File: config.mk
export PLATFORM = ihp-sg13g2
export DESIGN_NAME = mapped_data_memory
export DESIGN_NICKNAME = d
export VERILOG_FILES = /design/src/rtl/mapped_data_memory.sv
export SDC_FILE = /design/constraint.sdc
export NUM_CORES = 2
export LEC_CHECK = 0
export BUFFER_PORTS_ARGS = -buffer_cell sg13g2_buf_2
export CELL_PAD_IN_SITES_DETAIL_PLACEMENT = 1
export CELL_PAD_IN_SITES_GLOBAL_PLACEMENT = 2
export CORE_MARGIN = 20
export CORE_UTILIZATION = 44
export DETAILED_ROUTE_END_ITERATION = 16
export GPL_ROUTABILITY_DRIVEN = 0
export GPL_TIMING_DRIVEN = 0
export HOLD_SLACK_MARGIN = 0.1
export PLACE_DENSITY = 0.87
export SKIP_LAST_GASP = 1
export SLEW_MARGIN = 20
export SYNTH_ARGS = -nofsm -noshare
export SYNTH_HDL_FRONTEND = slang
export SYNTH_SLANG_ARGS = --single-unit
File: constraint.sdc
create_clock -name CLK -period 1.75 [get_ports CLK]
set_input_delay 0.35 -clock CLK [delete_from_list [all_inputs] [get_ports CLK]]
set_output_delay 0.35 -clock CLK [all_outputs]
set_load 0.01 [all_outputs]
File: src/rtl/mapped_data_memory.sv
// Data memory with a self-clearing RAM and memory-mapped I/O registers.
// After reset the RAM is zeroed one word per cycle; accesses are ignored while BUSY.
module mapped_data_memory #(
  parameter int DATA_W  = 8,
  parameter int ADDR_W  = 16,
  parameter int DEPTH   = 256,
  parameter int IO_BASE = 256,
  parameter int N_OUT   = 3,
  parameter int N_IN    = 1
) (
  input  logic                    CLK,
  input  logic                    RESET,
  input  logic                    STORE,
  input  logic                    LOAD,
  input  logic [ADDR_W-1:0]       ADDRESS,
  input  logic [DATA_W-1:0]       IO,
  output logic [DATA_W-1:0]       RDATA,
  output logic                    RVALID,
  output logic                    BUSY,
  output logic                    ERR,
  output logic [N_OUT*DATA_W-1:0] OUTPUTS,
  input  logic [N_IN*DATA_W-1:0]  INPUTS
);

  localparam int CNT_W = (DEPTH > 1) ? $clog2(DEPTH) : 1;
  // One extra bit so IO_BASE+N_OUT+N_IN == 2^ADDR_W cannot wrap in the decode.
  localparam logic [ADDR_W:0] DEPTH_X = (ADDR_W+1)'(DEPTH);

  typedef enum logic [0:0] {CLEAR = 1'b0, IDLE = 1'b1} state_t;

  state_t                  state_q;
  logic [CNT_W-1:0]        cnt_q;
  logic [DATA_W-1:0]       mem_q [DEPTH];
  logic [N_OUT*DATA_W-1:0] out_q;
  logic [N_IN*DATA_W-1:0]  in_q;
  logic [DATA_W-1:0]       rdata_q;
  logic                    rvalid_q;
  logic                    err_q;

  logic [ADDR_W:0]         addr_x_s;
  logic                    is_ram_s;
  logic [N_OUT-1:0]        out_hit_s;
  logic [N_IN-1:0]         in_hit_s;
  logic                    mapped_s;
  logic [CNT_W-1:0]        ram_idx_s;
  logic [DATA_W-1:0]       rd_data_d;

  // Full-width address decode and read-data mux.
  always_comb begin
    addr_x_s  = {1'b0, ADDRESS};
    is_ram_s  = (addr_x_s < DEPTH_X);
    ram_idx_s = ADDRESS[CNT_W-1:0];
    for (int k = 0; k < N_OUT; k++) begin
      out_hit_s[k] = (addr_x_s == (ADDR_W+1)'(IO_BASE + k));
    end
    for (int j = 0; j < N_IN; j++) begin
      in_hit_s[j] = (addr_x_s == (ADDR_W+1)'(IO_BASE + N_OUT + j));
    end
    mapped_s  = is_ram_s | (|out_hit_s) | (|in_hit_s);
    rd_data_d = '0;
    if (is_ram_s) begin
      rd_data_d = mem_q[ram_idx_s];
    end else begin
      for (int k = 0; k < N_OUT; k++) begin
        if (out_hit_s[k]) rd_data_d = out_q[k*DATA_W +: DATA_W];
        else              rd_data_d = rd_data_d;
      end
      for (int j = 0; j < N_IN; j++) begin
        if (in_hit_s[j]) rd_data_d = in_q[j*DATA_W +: DATA_W];
        else             rd_data_d = rd_data_d;
      end
    end
  end

  // Control FSM, I/O registers, read pipeline and sticky error flag.
  always_ff @(posedge CLK) begin
    if (RESET) begin
      state_q  <= CLEAR;
      cnt_q    <= '0;
      out_q    <= '0;
      in_q     <= '0;
      rdata_q  <= '0;
      rvalid_q <= 1'b0;
      err_q    <= 1'b0;
    end else begin
      in_q <= INPUTS;
      case (state_q)
        CLEAR: begin
          rvalid_q <= 1'b0;
          cnt_q    <= cnt_q + CNT_W'(1);
          if (cnt_q == CNT_W'(DEPTH - 1)) state_q <= IDLE;
          else                            state_q <= CLEAR;
        end
        IDLE: begin
          rvalid_q <= LOAD;
          if (LOAD) rdata_q <= rd_data_d;
          else      rdata_q <= rdata_q;
          for (int k = 0; k < N_OUT; k++) begin
            if (STORE && out_hit_s[k]) out_q[k*DATA_W +: DATA_W] <= IO;
          end
          if ((STORE && ((|in_hit_s) || !mapped_s)) || (LOAD && !mapped_s)) err_q <= 1'b1;
          else                                                              err_q <= err_q;
        end
        default: state_q <= CLEAR;
      endcase
    end
  end

  // RAM array: zeroed by the clear sweep, otherwise written by stores.
  always_ff @(posedge CLK) begin
    if (!RESET) begin
      if (state_q == CLEAR)          mem_q[cnt_q]     <= '0;
      else if (STORE && is_ram_s)    mem_q[ram_idx_s] <= IO;
    end
  end

  assign BUSY    = (state_q == CLEAR);
  assign RDATA   = rdata_q;
  assign RVALID  = rvalid_q;
  assign ERR     = err_q;
  assign OUTPUTS = out_q;

endmodule

==> qor.txt <==
TritonCTS clock tree -> built
Max Freq -> 396 MHz
Core Rows -> 170
drt wl/cell -> 72.9 um
Synth Flop Type -> dfrbpq_1
final cell count without fillers -> 10238
# IOs -> 71
clock-pin slew on the worst setup and hold paths -> 0.03 ns
# DRC -> 0
Worst Skew -> 0.0269 ns
DP HPWL -> 555000 um
initial antenna violation count -> 21
Rel. slew slack -> 68.2%
total CTS buffers -> 344
# setup viols final -> 2080
area growth from synthesis to layout -> 32.6%
Least-Margin Pin Slew -> 0.796 ns
syn_area_per_cell -> 27.3 um^2
commonest cells after routing, fill and taps aside -> 2153 x mux2_1, 2099 x tiehi, 2098 x dfrbpq_1, 760 x buf_16, 553 x buf_8
sequential power share -> 54.9%
gr usage total -> 19.1%
Yosys cell types -> 38
Final min period -> 2.52 ns
Ys Warns -> 1
Metal4 WL post-DR -> 89900 um
NumNets Final -> 10229
CP endpoint kind -> flop
Lkg Pwr -> 12.2 uW
Setup CP Type -> input port to flop
Port-buffer cells -> 52
WP data required -> 2.11 ns
max-cap violation count -> 0
first-pass GRT wire length -> 906000 um
Final WS setup -> -0.773 ns
Die Area -> 473000 um^2
switching share of power -> 17.1%
vias per inst -> 7.39
Hold Vio Cnt, Final -> 0
Reg area -> 103000 um^2
CP max FO -> 7
CTS max path bufs -> 4
post-synthesis register bit count -> 2099
status -> finished, violations left
P_int -> 98200 uW
failing checks -> max-fanout violations, negative setup slack
Critical Path AT -> 2.89 ns
sequential share of the synthesized area -> 55.8%
Tap Cells -> 0
Clk Latency, worst-skew pair -> 0.48 ns
DRT Metal2 WL -> 316000 um
most used cell, CP -> buf_16
Vias -> 75636
proportion of layout cells with a drive suffix above 1 -> 21.1%
# H-tree levels -> 6
CP top delay family -> buffers and inverters
Routed WL -> 747000 um
combinational share of power -> 5.7%
Starting Density -> 44.4%
Mapped Area -> 184000 um^2
Final Max Tran Viols -> 0
hold_ws -> 0.311 ns
vias in the first global route -> 70669
Root Driver -> buf_16
final critical-path share of the clock period -> 144%
power share of the clock group -> 39.5%
clock sink count -> 2099
Die Width -> 687 um
crit-path cells -> buf_16 > buf_16 > buf_16 > buf_16 > buf_16 > buf_1 > mux4_1 > mux2_1 > nand2_1 > nand4_1 > o21ai_1 > a221oi_1 > a21o_1
router iterations before antenna repair -> 7
RSZ-0062 raised after global routing -> true
Hold Crit Class -> flop to flop
max incr delay on CP -> 0.65 ns
startpoint types -> input port
DR WL Metal3 -> 323000 um
P_sw -> 20200 uW
Routed Antenna Nets -> 0
Power Density -> 484 nW/um^2
DP Cell Count -> 9342
Final Cell Area -> 245000 um^2
commonest non-fill, non-tap cell in the layout -> mux2_1
CP max-delay cell -> nand4_1
area of the multi-input gates -> 69900 um^2
Placed Area -> 204000 um^2
drt initial violations -> 8618
largest net degree at the start of global routing -> 17
Die Span Y -> 687 um
Syn Inst Count -> 6760
core area -> 416000 um^2
Worst Path Buf+Inv -> 6
grt ovf -> 0
fillers -> 22272
max-fanout violation count -> 5
maximum vdd drop -> 0.0106 V
[metrics by stage]
stage	setup TNS [ns]	utilization (%)	setup WS (ns)	total power (uW)
6_report	-698.29	58.8	-0.773	118000
4_1_cts	-839.01	55.4	-0.471	117000
3_5_place_dp	-3642.33	49.0	-4.68	70700
5_1_grt	-828.54	58.8	-0.557	119000
3_3_place_gp	-1501.45	48.2	-1.71	70100
2_1_floorplan	-6.86	-	-0.0335	68100
[registers in the layout (all words and copies together), names as in the netlist]
register,count
in_q,8
ERR,1
OUTPUTS,24
cnt_q,8
RVALID,1
mem_q,2048
state_q,1
RDATA,8
[power by group through the flow]
stage / registers (uW) / clock network (uW) / logic (uW)
after CTS: 65000 / 45800 / 5810
after global placement: 65500 / 0 / 4570
after detailed placement: 65500 / 0 / 5180
after floorplan: 65500 / 0 / 2580
final: 65000 / 46700 / 6690
after global routing: 65000 / 47700 / 6730
[layer usage]
metal	vias up	GRT usage (%)	part of all wire, %
Metal5	-	1.32	2.4
Metal4	631	5.47	12
Metal3	5069	30.9	43
Metal2	38288	39.7	42
Metal1	31648	-	-
[synthesized netlist by cell type (75+ instances only)]
cell type / instances / area, um^2
a22oi_1: 75 / 814
buf_2: 278 / 2520
buf_4: 303 / 4400
buf_8: 181 / 4270
dfrbpq_1: 2099 / 103000
mux2_1: 2155 / 39100
mux4_1: 508 / 19400
nand2_1: 178 / 1290
nand2_2: 105 / 1140
nand2b_1: 80 / 726
nor2_1: 108 / 784
o21ai_1: 87 / 789
[final cells by class]
class	count	area share [%]
Buffer	820	8.03
Multi-Input combinational cell	3801	28.6
Clock inverter	1	0.00297
Timing Repair Buffer	1003	8.19
Antenna cell	24	0.0534
Clock buffer	366	6.78
Inverter	25	0.0564
Sequential cell	2099	42.1
Tie cell	2099	6.23
[final timing paths]
| kind | startpoint | end | slack [ns] | cells past startpoint |
|---|---|---|---|---|
| worst max-delay path | ADDRESS[0] | RDATA[7] | -0.77 | 13 |
| worst min-delay path | OUTPUTS[12] | OUTPUTS[12] | 0.31 | 2 |
| worst min register to register | OUTPUTS[12] | OUTPUTS[12] | 0.31 | 2 |
| worst max register to register | state_q | mem_q[136][0] | -0.46 | 18 |
[worst reg2reg max path: cells and delay by family (launching register included)]
kind / cells / stage delay (ns)
simple gates: 4 / 0.47
mux: 1 / 0.19
buf+inv: 12 / 1.07
compound gates: 1 / 0.13
flops: 1 / 0.21
[repair_timing]
item                       in CTS  in global routing
pin swaps                      69                149
hold buffers                   15                  0
hold endpoints to repair       24                  0
setup buffers                 117                390
setup endpoints to repair    2082               2064
resized for setup            1202                939
[cells by family after synthesis]
kind of cell,count (synthesis),share of synthesized area (%)
multiplexers,2663,31.7
flip-flops,2099,55.8
buffers and inverters,859,6.61
AND/OR/NAND/NOR,809,3.99
AO/OA/AOI/OAI,322,1.89
XOR/XNOR,7,0.0551
other,1,0.00394
Note: power is estimated with default switching activity, not from simulation.
